==> src/rtl/rv_wb_pkg.sv <==
// Shared types for the RV32I writeback stage:
// writeback selects, load funct3 codes and the MEM/WB register layout.
package rv_wb_pkg;

  localparam int WB_XLEN = 32;

  typedef enum logic [1:0] {
    WB_ALU  = 2'b00,
    WB_LOAD = 2'b01,
    WB_PC4  = 2'b10,
    WB_RSV  = 2'b11
  } wb_sel_e;

  localparam logic [2:0] F3_LB  = 3'b000;
  localparam logic [2:0] F3_LH  = 3'b001;
  localparam logic [2:0] F3_LW  = 3'b010;
  localparam logic [2:0] F3_LBU = 3'b100;
  localparam logic [2:0] F3_LHU = 3'b101;

  typedef struct packed {
    logic               valid;
    logic               done;
    logic [WB_XLEN-1:0] pc;
    logic [4:0]         rd_addr;
    logic               rd_wren;
    wb_sel_e            wb_sel;
    logic [WB_XLEN-1:0] alu_data;
    logic [WB_XLEN-1:0] ld_data;
    logic [2:0]         ld_funct3;
    logic [1:0]         addr_lo;
  } mem_wb_t;

endpackage

==> src/rtl/ld_align.sv <==
// Load data aligner: picks the byte/halfword lane of the
// memory word and sign- or zero-extends it to XLEN.
module ld_align
  import rv_wb_pkg::*;
#(
  parameter int XLEN = WB_XLEN
) (
  input  logic [2:0]      funct3,
  input  logic [1:0]      addr_lo,
  input  logic [XLEN-1:0] word,
  output logic [XLEN-1:0] value
);

  logic [7:0]  lane_b;
  logic [15:0] lane_h;

  always_comb begin
    lane_b = word[7:0];
    unique case (addr_lo)
      2'd0: lane_b = word[7:0];
      2'd1: lane_b = word[15:8];
      2'd2: lane_b = word[23:16];
      2'd3: lane_b = word[31:24];
    endcase
  end

  // addr_lo[0] is ignored: misaligned halfwords trap upstream
  assign lane_h = addr_lo[1] ? word[31:16] : word[15:0];

  always_comb begin
    value = word;
    case (funct3)
      F3_LB:   value = {{(XLEN-8){lane_b[7]}}, lane_b};
      F3_LBU:  value = {{(XLEN-8){1'b0}}, lane_b};
      F3_LH:   value = {{(XLEN-16){lane_h[15]}}, lane_h};
      F3_LHU:  value = {{(XLEN-16){1'b0}}, lane_h};
      F3_LW:   value = word;
      default: value = word;
    endcase
  end

endmodule

==> src/rtl/wb_stage.sv <==
// RV32I writeback stage: MEM/WB register, writeback mux,
// regfile write port and the retired-instruction counter.
module wb_stage
  import rv_wb_pkg::*;
#(
  parameter int XLEN  = WB_XLEN,
  parameter int CNT_W = 64
) (
  input  logic             i_clk,
  input  logic             i_reset,
  input  logic             i_hold,
  input  logic             i_flush,
  input  logic             i_mem_valid,
  input  logic [XLEN-1:0]  i_mem_pc,
  input  logic [4:0]       i_mem_rd_addr,
  input  logic             i_mem_rd_wren,
  input  logic [1:0]       i_mem_wb_sel,
  input  logic [XLEN-1:0]  i_mem_alu_data,
  input  logic [XLEN-1:0]  i_mem_ld_data,
  input  logic [2:0]       i_mem_ld_funct3,
  input  logic [1:0]       i_mem_addr_lo,
  output logic [4:0]       o_rd_addr,
  output logic [XLEN-1:0]  o_rd_data,
  output logic             o_rd_wren,
  output logic             o_wb_valid,
  output logic [XLEN-1:0]  o_wb_pc,
  output logic [CNT_W-1:0] o_retire_cnt
);

  mem_wb_t          q;
  mem_wb_t          cap;
  logic [CNT_W-1:0] retire_cnt;
  logic             commit;
  logic [XLEN-1:0]  ld_val;

  always_comb begin
    cap           = '0;
    cap.valid     = i_mem_valid;
    cap.done      = 1'b0;
    cap.pc        = i_mem_pc;
    cap.rd_addr   = i_mem_rd_addr;
    cap.rd_wren   = i_mem_rd_wren;
    cap.wb_sel    = wb_sel_e'(i_mem_wb_sel);
    cap.alu_data  = i_mem_alu_data;
    cap.ld_data   = i_mem_ld_data;
    cap.ld_funct3 = i_mem_ld_funct3;
    cap.addr_lo   = i_mem_addr_lo;
  end

  // done keeps a held instruction from committing twice
  always_ff @(posedge i_clk) begin
    if (i_reset) begin
      q          <= '0;
      retire_cnt <= '0;
    end else begin
      if (commit)
        retire_cnt <= retire_cnt + CNT_W'(1);
      if (i_flush) begin
        q.valid   <= 1'b0;
        q.rd_wren <= 1'b0;
        q.done    <= 1'b0;
      end else if (i_hold) begin
        q.done <= q.valid;
      end else begin
        q <= cap;
      end
    end
  end

  assign commit = q.valid & ~q.done;

  ld_align #(
    .XLEN(XLEN)
  ) u_ld_align (
    .funct3  (q.ld_funct3),
    .addr_lo (q.addr_lo),
    .word    (q.ld_data),
    .value   (ld_val)
  );

  always_comb begin
    o_rd_data = '0;
    unique case (q.wb_sel)
      WB_ALU:  o_rd_data = q.alu_data;
      WB_LOAD: o_rd_data = ld_val;
      WB_PC4:  o_rd_data = q.pc + XLEN'(4);
      WB_RSV:  o_rd_data = '0;
    endcase
  end

  assign o_rd_addr    = q.rd_addr;
  assign o_rd_wren    = commit & q.rd_wren & (q.rd_addr != 5'd0);
  assign o_wb_valid   = commit;
  assign o_wb_pc      = q.pc;
  assign o_retire_cnt = retire_cnt;

endmodule

==> config.mk <==
export PLATFORM = ihp-sg13g2
export DESIGN_NAME = wb_stage
export DESIGN_NICKNAME = d
export VERILOG_FILES = /design/src/rtl/rv_wb_pkg.sv /design/src/rtl/ld_align.sv /design/src/rtl/wb_stage.sv
export SDC_FILE = /design/constraint.sdc
export NUM_CORES = 1
export LEC_CHECK = 0
export BUFFER_PORTS_ARGS = -buffer_cell sg13g2_buf_2
export CAP_MARGIN = 20
export CELL_PAD_IN_SITES_DETAIL_PLACEMENT = 1
export CELL_PAD_IN_SITES_GLOBAL_PLACEMENT = 1
export CORE_UTILIZATION = 47
export DETAILED_ROUTE_END_ITERATION = 8
export PLACE_DENSITY = 0.85
export SLEW_MARGIN = 20
export SYNTH_ARGS = -nofsm -noshare
export SYNTH_HDL_FRONTEND = slang
export SYNTH_HIERARCHICAL = 1
export SYNTH_SLANG_ARGS = --single-unit
export TNS_END_PERCENT = 20
==> constraint.sdc <==
create_clock -name i_clk -period 2.2 [get_ports i_clk]
set_input_delay 0.11 -clock i_clk [delete_from_list [all_inputs] [get_ports i_clk]]
set_output_delay 0.11 -clock i_clk [all_outputs]
set_load 0.1 [all_outputs]
# After elaboration in Yosys (flattened, before gate mapping)

Cells that the tools add are included.

Register bits: 175
Input port bits: 114
Output and inout bits: 135
Word-level logic and storage cells: 39

Add/subtract/negate cells: 2
Eq/ne operators: 9
Mux-type cells: 4
Bitwise logic cells: 6
Reductions and logical operators: 7

Operators by type and width:

| cell                                                 | count |
|---|---|
| case mux 32 bit (4 select lines)                     | 2 |
| adder 64 x 1 -> 64 bit (second input constant)       | 1 |
| adder 32 x 3 -> 32 bit (second input constant)       | 1 |
| case mux 8 bit (4 select lines)                      | 1 |
| two-way mux 16 bit                                   | 1 |
| equality test 2 bit (second input constant)          | 4 |
| equality test 3 bit (second input constant)          | 2 |
| nonzero test 5 bit                                   | 1 |
| equality test 2 x 1 -> 1 bit (second input constant) | 2 |
| zero test 2 bit                                      | 2 |
| AND 1 bit                                            | 3 |
| equality test 3 x 1 -> 1 bit (second input constant) | 1 |
| zero test 3 bit                                      | 1 |
| inverter 1 bit                                       | 3 |
| OR reduction 3 bit                                   | 1 |
| AND reduction 2 bit                                  | 1 |
| OR reduction 2 bit                                   | 1 |

# Logic depth before layout (Yosys ltp)

Gate-level depths: netlist of the first run.

Depth after elaboration: 4
Mapped depth: 9
Depth with buffers taken out: 7

# Hierarchy

Netlist of the first run, hierarchy kept.

By module, submodules not included:

| module   | instances | cells an instance | area an instance (um^2) | sequential area each (um^2) |
|---|---|---|---|---|
| wb_stage | 1         | 1129              | 17440.0                 | 8573.0 |
| ld_align | 1         | 104               | 1218.5                  | 0.0 |

# Worst setup path before layout of the first run

OpenSTA, ideal clock, no wires.

Path type: flip-flop to output port
Start: register q (netlist bit o_wb_pc[2])
End: output port o_rd_data[17]
Arrival: 1764 ps
Required time: 2090 ps
Path slack: 326 ps
Cell stages (with the launch flop): 10
Buffers on the path: 4
Cell sequence: dfrbpq_1 buf_2 and4_1 buf_2 nand4_1 buf_2 buf_4 nor3_1 xnor2_1 o21ai_1

Word-level cells in the longest chain between the ends: 2

RTL lines:

| item                             | line           | text |
|---|---|---|
| start: declaration               | wb_stage.sv:30 | `mem_wb_t q;` |
| start signal: assignment         | wb_stage.sv:65 | `q <= cap;` |
| adder 32 x 3 -> 32 bit           | wb_stage.sv:86 | `WB_PC4: o_rd_data = q.pc + XLEN'(4);` |
| case mux 32 bit (4 select lines) | wb_stage.sv:83 | `unique case (q.wb_sel)` |
| end: declaration                 | wb_stage.sv:23 | `output logic [XLEN-1:0] o_rd_data,` |

No other way between the ends.

# Worst setup path after layout of the first run

Start: register q (netlist bit o_wb_pc[2])
End: output port o_rd_data[19]

Same word-level chain as after synthesis.

==> run metrics, run 1 <==
pwr dens 342 mW/mm2; Mean Syn Cell Area 15.1 um2; antenna-violating nets left 0; via count 10647; layout net count 1912; largest net degree at the start of global routing 17; Synth Flop Type dfrbpq_1; Synth top area share 45.9%; register-to-register setup slack ~0.38 ns; die area approximately 0.055 mm2; Core Footprint 0.0391 mm2; largest area contributor in the netlist dfrbpq_1; max cap viols 0; Detailed Place HPWL about 40000 um; Period Utilization, post-route 95.6%; critical path fanouts, max 8; Max Slew Vio Count 0; Startpoint Class register; worst path cell trace and4_2, nand4_1, buf_4, buf_2, nor4_1, xnor2_1, o21ai_1, buf_4; WP data required 2.09 ns; Die Span X 234 um; synth top area cells dfrbpq_1 46%, nand2_1 11%, a21oi_1 7.0%, buf_1 4.5%, xnor2_1 4.0%; CTS Buf Count 49; post-synthesis sequential area ratio 45.9%; DR WL/cell 31.1 um; hold path cells 3; CTS tree built; crit path kind register to output port; worst flop-to-flop path endpoint o_retire_cnt[59]; max-fanout violation count 1; Cell Area, Synth 0.0187 mm2; VDD IR max 11900 uV; worst min-delay path startpoint i_reset; Ys Warns 4; dpl cells 1629; Distinct cells, synth 39; relative slew slack 84.8%; Port Buf Inserts 248; Final Non-Filler Cells 1811; worst-skew pair later-pin latency 0.39 ns; H-tree Lvls 5; # clock sinks between 150 and 200; share of layout cells above drive strength 1 17.3%; Fin. Hold Viols 0; critical path's slowest cell and4_2; P&R area growth vs syn 35.7%; Post-synth top cells 283 x nand2_1, 175 x dfrbpq_1, 143 x a21oi_1; outcome complete, but fails checks; cell chosen for the clock root buf_8; Slew @ Worst Pin 0.381 ns; post-synthesis register bit count 175; vias in the first global route 10890; Antenna diodes 0; first-pass GRT wire length around 84000 um; clk_skew around 0.023 ns; most frequent cell after synthesis nand2_1; Reg clk slew, reported paths 0.03 ns; cell count after synthesis 1233; Die Height 234 um; Reg2Reg Depth 6; row count 52; post-layout util 64.8%; RSZ-0062 raised after global routing yes; r2r startpoint o_retire_cnt[9]; min cycle time layout 2.10 ns; GPL Wtd Cong 0.538; WP data arrival 1.99 ns; Hold EP o_retire_cnt[27]; Vias/cell 5.88; num tapcells 0; Max Root-Sink Buffers 3; initial antenna violation count 0; drc violations 0; Total Wirelength 56300 um; Pre-antenna DRT Iters 5; failing checks fanout limit; Final setup viols 0; Worst path most repeated cell buf_4; initial DRC count just over 900; fmax between 400 and 500 MHz; slowest cell delay on critical path about 0.28 ns; Leak 833 nW; Worst Setup End Kind output port; total track usage 13.3%; Hold Crit Class input port to register; Pwr Total 8.66 mW; io pins 249; total gr overflow 0; Initial Util between 40% and 50%
## per-layer routing
| metal | GRT usage [%] | wire length (um) | vias up |
|---|---|---|---|
| Metal1 | - | - | 5269 |
| Metal2 | 37.4 | 32500 | 5011 |
| Metal3 | 17.7 | 21300 | 365 |
| Metal4 | 0.262 | 2530 | 2 |
| Metal5 | 0 | 0 | - |
## how the worst max path moves through the flow
stage	from	to	slack [ns]	cells past startpoint
floorplan	o_wb_pc[2]	o_rd_data[17]	0.33	9
global placement	o_wb_pc[2]	o_rd_data[27]	0.45	7
detailed placement	o_wb_pc[2]	o_rd_data[25]	0.37	7
finish	o_wb_pc[2]	o_rd_data[19]	0.1	8
CTS	o_wb_pc[2]	o_rd_data[30]	0.04	6
global route	o_wb_pc[2]	o_rd_data[25]	-0.05	8
## per-stage QoR
stage          hold slack (ns)  TNS (ns)  setup slack (ns)  cell area (um2)
6_report                0.0534         0            0.0974            25300
5_1_grt                 0.0265    -0.171           -0.0543            25300
4_1_cts                 0.0235         0            0.0423            25200
3_5_place_dp             0.285         0             0.371            21800
3_3_place_gp             0.282         0             0.452            21800
2_1_floorplan            0.208         0             0.326            19900
## timing repair
action                                 4_1_cts  5_1_grt
gates cloned                                 0        0
resized for setup                            0       13
setup endpoints to repair                    6       13
pin swaps                                    1        1
endpoints found under the hold margin      111        0
hold buffers                               113        0
setup buffers                                3        2
## registers in the layout (all words and copies together) (netlist names)
| register | cells |
|---|---|
| q | 74 |
| o_rd_addr | 5 |
| o_wb_pc | 32 |
| o_retire_cnt | 64 |
## report_power, final
group	internal, mW	switching, mW
clock network	2.18	1.13
registers	4.41	0.0694
logic	0.316	0.549
## final cells by class
class	instances	area, um2
fill	2604	13700
sequential	175	8570
clock buffer	49	1500
timing repair buffer	484	5070
multi-input combinational	895	8720
clock inverter	15	81.6
inverter	18	99.8
tie	175	1270
## placed cells by master, fill, tap and decap left out, types with 23 or more instances in the layout
cell | Yosys | routed
inv_1 | 17 | 32
nand3_1 | 41 | 41
dlygate4sd3_1 | 0 | 113
buf_8 | 6 | 34
xnor2_1 | 52 | 52
o21ai_1 | 63 | 63
nor2_1 | 57 | 57
mux2_1 | 40 | 40
tiehi | 1 | 175
a21oi_1 | 143 | 143
nand2_1 | 283 | 283
or3_1 | 23 | 23
buf_2 | 12 | 242
buf_1 | 115 | 117
dfrbpq_1 | 175 | 175
nand4_1 | 31 | 31
## critical path: cells and delay by family, from the launching register on
family / cells / cell delay [ns]
and+or+nand+nor: 3 / 0.61
buffers and inverters: 3 / 0.46
DFF: 1 / 0.27
xor gates and xnor gates: 1 / 0.13
AOI/OAI and AO/OA: 1 / 0.13
## cell families (layout without fill, tap and decap cells)
| kind of cell | after synthesis | count (layout) | synth area share [%] |
|---|---|---|---|
| AOI/OAI and AO/OA | 244 | 244 | 12.4 |
| other | 1 | 175 | 0.0389 |
| and+or+nand+nor | 550 | 550 | 25.4 |
| DFF | 175 | 175 | 45.9 |
| xor gates and xnor gates | 59 | 59 | 4.59 |
| buffers and inverters | 162 | 566 | 7.37 |
| muxes | 42 | 42 | 4.30 |
Note: power is estimated with default switching activity, not from simulation.
==> run 2, diff against run 1 <==
Settings changed: CORE_UTILIZATION 47 to 46, PLACE_DENSITY 0.85 to not set, PLACE_DENSITY_LB_ADDON set to 0.1, SYNTH_HIERARCHICAL 1 to not set.
==> run 2 against run 1 <==
Effect of this change:
- the flow still finishes with violations (fanout limit)
- synthesized area shrank 0.66%
- cell count grew 1.4%
- critical path depth is 1 lower
- via count increased by 1.3%
- wire length decreased by 1.2%
- maximum frequency up 0.63%
- register-to-register slack worse by 0.08 ns
- sequential power barely moved
==> run metrics, run 2 <==
Worst Setup End Kind output port; Hold EP o_rd_addr[4]; Max Root-Sink Buffers 3; Final WS setup ~0.11 ns; GRT Metal2 Usage 35.6%; max-fanout violation count 1; P&R area growth vs syn 36.7%; largest register by flop count q; share of layout cells above drive strength 1 17.2%; # clock sinks 175; gr busiest metal Metal2; post-synthesis sequential area ratio 46.3%; Total Wirelength 55600 um; via count 10786; worst min-delay path startpoint i_mem_rd_addr[4]; most frequent cell after synthesis nand2_1; Leak 841 nW; FILL cells 2682; worst-skew pair later-pin latency around 0.37 ns; critical path fanouts, max 8; layout net count 1938; most frequent cells in the layout 269 x nand2_1, 251 x buf_2, 175 x dfrbpq_1, 175 x tiehi, 156 x a21oi_1; GPL Wtd Cong between 0.5 and 0.6; r2r startpoint o_retire_cnt[0]; Hold Crit Class input port to register; min cycle time layout roughly 2.1 ns; vias in the first global route 10995; cell count after synthesis 1266; CTS Buf Count ~50; io pins 249; Port Buf Inserts 248; Final Cell Area 0.0253 mm2; WP data arrival 1.98 ns; Final setup viols 0; num tapcells 0; Slew @ Worst Pin 0.495 ns; H-tree Lvls 5; most common cell after layout, fill and taps aside nand2_1; Mean Syn Cell Area 14.6 um2; Min Hold Slack 0.286 ns; Reg clk slew, reported paths 0.03 ns; DR WL/cell 30.3 um; outcome complete, but fails checks; post-synthesis register bit count 175; Core Footprint ~0.04 mm2; WP data required 2.09 ns; largest area contributor in the netlist dfrbpq_1; Metal3 Use GR around 18%; placed cell area around 0.022 mm2; row count 52; worst flop-to-flop path endpoint o_retire_cnt[58]; pre-CTS WS between 0.3 and 0.4 ns; max reg flops 74; VDD IR max 7930 uV; GR Layer Usage Metal4 0.517%; failing checks fanout limit; hold path cells 4; Die Height 236 um; register-to-register setup slack 0.30 ns; total track usage 13.1%; die area approximately 0.056 mm2; Synth Flop Type dfrbpq_1; Vias/cell a little under 6; Detailed Place HPWL 40900 um; fmax 479 MHz; Antenna diodes 0; antenna-violating nets left 0; Die Span X around 240 um; relative slew slack about four fifths; Distinct cells, synth 32; Post-synth top cells 269 x nand2_1, 175 x dfrbpq_1, 157 x a21oi_1; max cap viols 0; Pre-antenna DRT Iters 5; cell chosen for the clock root buf_8; clk_skew between 0.01 and 0.015 ns; Period Utilization, post-route roughly 95%; Initial Util a little under half; Cell Area, Synth 0.0185 mm2; pwr dens about 340 mW/mm2; synth top area cells dfrbpq_1 46%, nand2_1 11%, a21oi_1 7.7%, buf_1 5.2%, o21ai_1 4.4%; CTS tree built; crit path kind register to output port; largest net degree at the start of global routing 17; Synth top area share 46.3%; initial DRC count 716; Startpoint Class register; Reg2Reg Depth 8; Max Slew Vio Count 0; initial antenna violation count 0; Ys Warns 1; first-pass GRT wire length 83000 um; drc violations 0; total gr overflow 0; Fin. Hold Viols 0
[run 2: cell types whose count changed after synthesis, sizes merged, moves of 14 or more]
cell	before	now
inv	18	55
o21ai	63	89
mux2	40	26
nand2	284	269
a22oi	22	7
xnor2	52	34
a21oi	143	157
[run 2: cells by family after synthesis]
family                    Yosys count  share of synthesized area [%]
other                               1                         0.0392
and+or+nand+nor                   522                           24.3
xor gates and xnor gates           50                           3.92
buffers and inverters             202                           7.70
muxes                              27                           2.75
AOI/OAI and AO/OA                 289                           15.0
DFF                               175                           46.3
[run 2: metal layers]
layer	wire length [um]	part of all wire, %
Metal4	2660	4.8
Metal5	0	0
Metal2	31000	56
Metal3	22000	40
[run 2: area by class of cell]
type	count	area (um2)	share of cell area (%)
Clock buffer	49	1500	5.94
Inverter	55	299	1.18
Sequential cell	175	8570	33.8
Multi-Input combinational cell	888	8570	33.8
Clock inverter	15	81.6	0.322
Timing Repair Buffer	480	5040	19.9
Tie cell	175	1270	5.01
[run 2: how the worst max path moves through the flow]
stage                    end  slack [ns]         from
6_report        o_rd_data[6]        0.11         q[1]
3_5_place_dp   o_rd_data[29]        0.38  o_wb_pc[10]
3_3_place_gp   o_rd_data[29]        0.37  o_wb_pc[27]
4_1_cts         o_rd_data[6]       0.005         q[0]
5_1_grt        o_rd_data[29]       -0.02  o_wb_pc[10]
2_1_floorplan  o_rd_data[29]        0.18  o_wb_pc[11]
[run 2: power breakdown]
group	switching, mW	internal (mW)
Combinational	0.611	0.330
Sequential	0.0680	4.41
Clock	1.13	2.18
Total	1.81	6.92
[run 2: through the flow]
stage	power [mW]	cells	utilization (%)	TNS [ns]
5_1_grt	8.96	1837	64.4	-0.0180
2_1_floorplan	5.04	1440	-	0
4_1_cts	8.71	1837	64.2	0
3_5_place_dp	5.30	1658	55.4	0
6_report	8.74	1837	64.4	0
3_3_place_gp	5.29	1658	55.4	0
[run 2: critical path, stage by stage (launching register included)]
cell and delay, ns:
dfrbpq_1 0.23, buf_1 0.15, inv_1 0.15, buf_1 0.22, o21ai_1 0.14, a221oi_1 0.31
mux2_1 0.17, buf_2 0.22
[run 2: what timing repair did]
action                     CTS  global route
setup buffers                0             0
hold endpoints to repair   115             0
setup endpoints to repair    4            14
pin swaps                    0             3
hold buffers               115             0
gates resized for setup      3            14
cloned                       0             0
==> run 3, diff against run 2 <==
Settings changed: CAP_MARGIN 20 to not set, CORE_UTILIZATION 46 to 39.
Clock period 2.2 ns to 1.7 ns, I/O delays scaled along.
==> run 3 against run 2 <==
Effect of this change:
- the run ends with fanout limit, setup timing unresolved
- critical path type unchanged
- largest power group unchanged
- highest routed layer unchanged
- register-to-register slack lost 0.20 ns
- sequential power grew 29%
- wire length down 1.9%
- die area is 15% higher
==> run metrics, run 3 (synthesized netlist as in run 2, its figures left out) <==
max cap viols 0; outcome complete, but fails checks; vias in the first global route 10906; Port Buf Inserts 248; Final Non-Filler Cells 1905; Critical path buffers and inverters 3; cell chosen for the clock root buf_8; failing checks fanout limit, setup timing; most frequent cells in the layout 268 x nand2_1, 237 x buf_2, 175 x tiehi, 159 x buf_1, 156 x a21oi_1; initial DRC count 570; CP Depth 8; Reg2Reg Depth 7; Slew @ Worst Pin 0.426 ns; Critical Path Start o_wb_pc[9]; crit path kind register to output port; most common cell after layout, fill and taps aside nand2_1; Sequential Power Share 50.8%; Comb power frac between 10% and 20%; total gr overflow 0; Core Footprint 0.0468 mm2; io pins 249; # clock sinks between 150 and 200; initial antenna violation count 0; Detailed Place HPWL 41900 um; fmax about 550 MHz; row count 57; FILL cells about 3200; RSZ-0062 raised after global routing yes; WP data required approximately 1.6 ns; critical path's slowest cell dfrbpq_2; Reg clk slew, reported paths 0.03 ns; P_int about 9.1 mW; GPL Wtd Cong 0.536; slowest cell delay on critical path 0.20 ns; die area roughly 0.064 mm2; worst-skew pair later-pin latency 0.37 ns; register-to-register setup slack 0.10 ns; Hold Crit Class input port to register; worst path cell trace and4_1, nand4_1, buf_4, nor4_2, buf_2, mux2_1, a21o_1, buf_16; Max Slew Vio Count 0; cell family with most CP delay simple AND/OR/NAND/NOR gates; DR WL/cell 28.6 um; largest net degree at the start of global routing 17; Period Utilization, post-route 108%; Pre-antenna DRT Iters 5; clock share of power 37.2%; min cycle time layout 1.83 ns; Worst Setup End Kind output port; CTS Buf Count 49; antenna-violating nets left 0; r2r startpoint o_retire_cnt[9]; layout net count around 2000; total track usage 11.1%; max reg flops 74; H-tree Lvls 5; Startpoint Class register; Pwr Total approximately 11 mW; Fin. Hold Viols 0; via count 10520; share of layout cells above drive strength 1 20.1%; Leak roughly 1300 nW; critical path fanouts, max 7; Die Span X ~250 um; switching share of power 20.3%; CP endpoint o_rd_data[30]; P&R area growth vs syn 44.0%; Max Root-Sink Buffers 3; first-pass GRT wire length 82300 um; drc violations 0; dpl cells 1690; Vias/cell between 5 and 6; num tapcells 0; VDD IR max 18800 uV; largest register by flop count q; relative slew slack ~83%; Initial Util about two fifths; worst flop-to-flop path endpoint o_retire_cnt[46]; net load switching power between 2 and 2.5 mW; WP data arrival 1.75 ns; max-fanout violation count 1; Final setup viols 20; pwr dens 428 mW/mm2; clk_skew a little over 0.005 ns; Total Wirelength 54600 um; placed cell area 0.0226 mm2; Antenna diodes 0; CTS tree built; Final WS setup -0.131 ns; Die Height ~250 um; Final Cell Area 0.0267 mm2
run 3: cell types whose count changed in the layout (fill, tap and decap cells not counted), sizes merged:
| cell | change |
|---|---|
| buf | +70 |
| dlygate4sd3 | -2 |
run 3: metrics by stage:
| stage | hold slack, ns | util, % | TNS (ns) | setup slack, ns |
|---|---|---|---|---|
| CTS | 0.0106 | 56.6 | -1.54 | -0.121 |
| global route | 0.0144 | 57.0 | -4.63 | -0.247 |
| detailed placement | 0.257 | 48.3 | 0 | 0.0210 |
| finish | 0.0412 | 57.0 | -1.28 | -0.131 |
| global placement | 0.258 | 48.3 | 0 | 0.0262 |
| floorplan | 0.183 | - | -0.942 | -0.131 |
run 3: worst min-delay path by stage:
stage,end,slack (ns),cells past startpoint,startpoint
floorplan,q[109],0.18,1,i_hold
global placement,q[24],0.26,3,i_mem_ld_data[19]
detailed placement,o_wb_pc[21],0.26,3,i_mem_pc[21]
CTS,o_retire_cnt[56],0.01,3,i_reset
global route,o_retire_cnt[56],0.01,3,i_reset
finish,o_retire_cnt[56],0.04,3,i_reset
run 3: cell type report:
type                    instances  area, um2  share of cell area (%)
clock buffers                  49       1500                    5.63
clock inverters                15       81.6                   0.306
inverters                      55        301                    1.13
multi-input cells             888       8630                    32.3
flip-flops and latches        175       8640                    32.4
tie cells                     175       1270                    4.76
repair buffers                548       6270                    23.5
run 3: power by group through the flow:
stage          clock [mW]  sequential [mW]  combinational (mW)
2_1_floorplan           0             5.81               0.728
4_1_cts              4.30             5.80                1.36
5_1_grt              4.49             5.81                1.47
3_3_place_gp            0             5.84                1.14
6_report             4.25             5.80                1.38
3_5_place_dp            0             5.84                1.15
run 3: repair_timing:
item | CTS | global route
pin swaps | 23 | 14
hold buffers | 113 | 0
endpoints found under the setup margin | 34 | 42
gates cloned | 0 | 0
endpoints found under the hold margin | 111 | 0
setup buffers | 28 | 10
resized for setup | 66 | 22
run 3: tightest hold or removal path, delay by kind of cell:
family / cells / cell delay, ns
buffers and inverters: 1 / 0.12
AND/OR/NAND/NOR: 1 / 0.06
multiplexers: 1 / 0.11
run 3: layer usage:
metal,vias to the layer above,wire length (um),GRT usage [%]
Metal2,4853,31400,30.0
Metal1,5487,-,-
Metal3,180,21800,15.8
Metal5,-,0,0
Metal4,0,1350,0.230
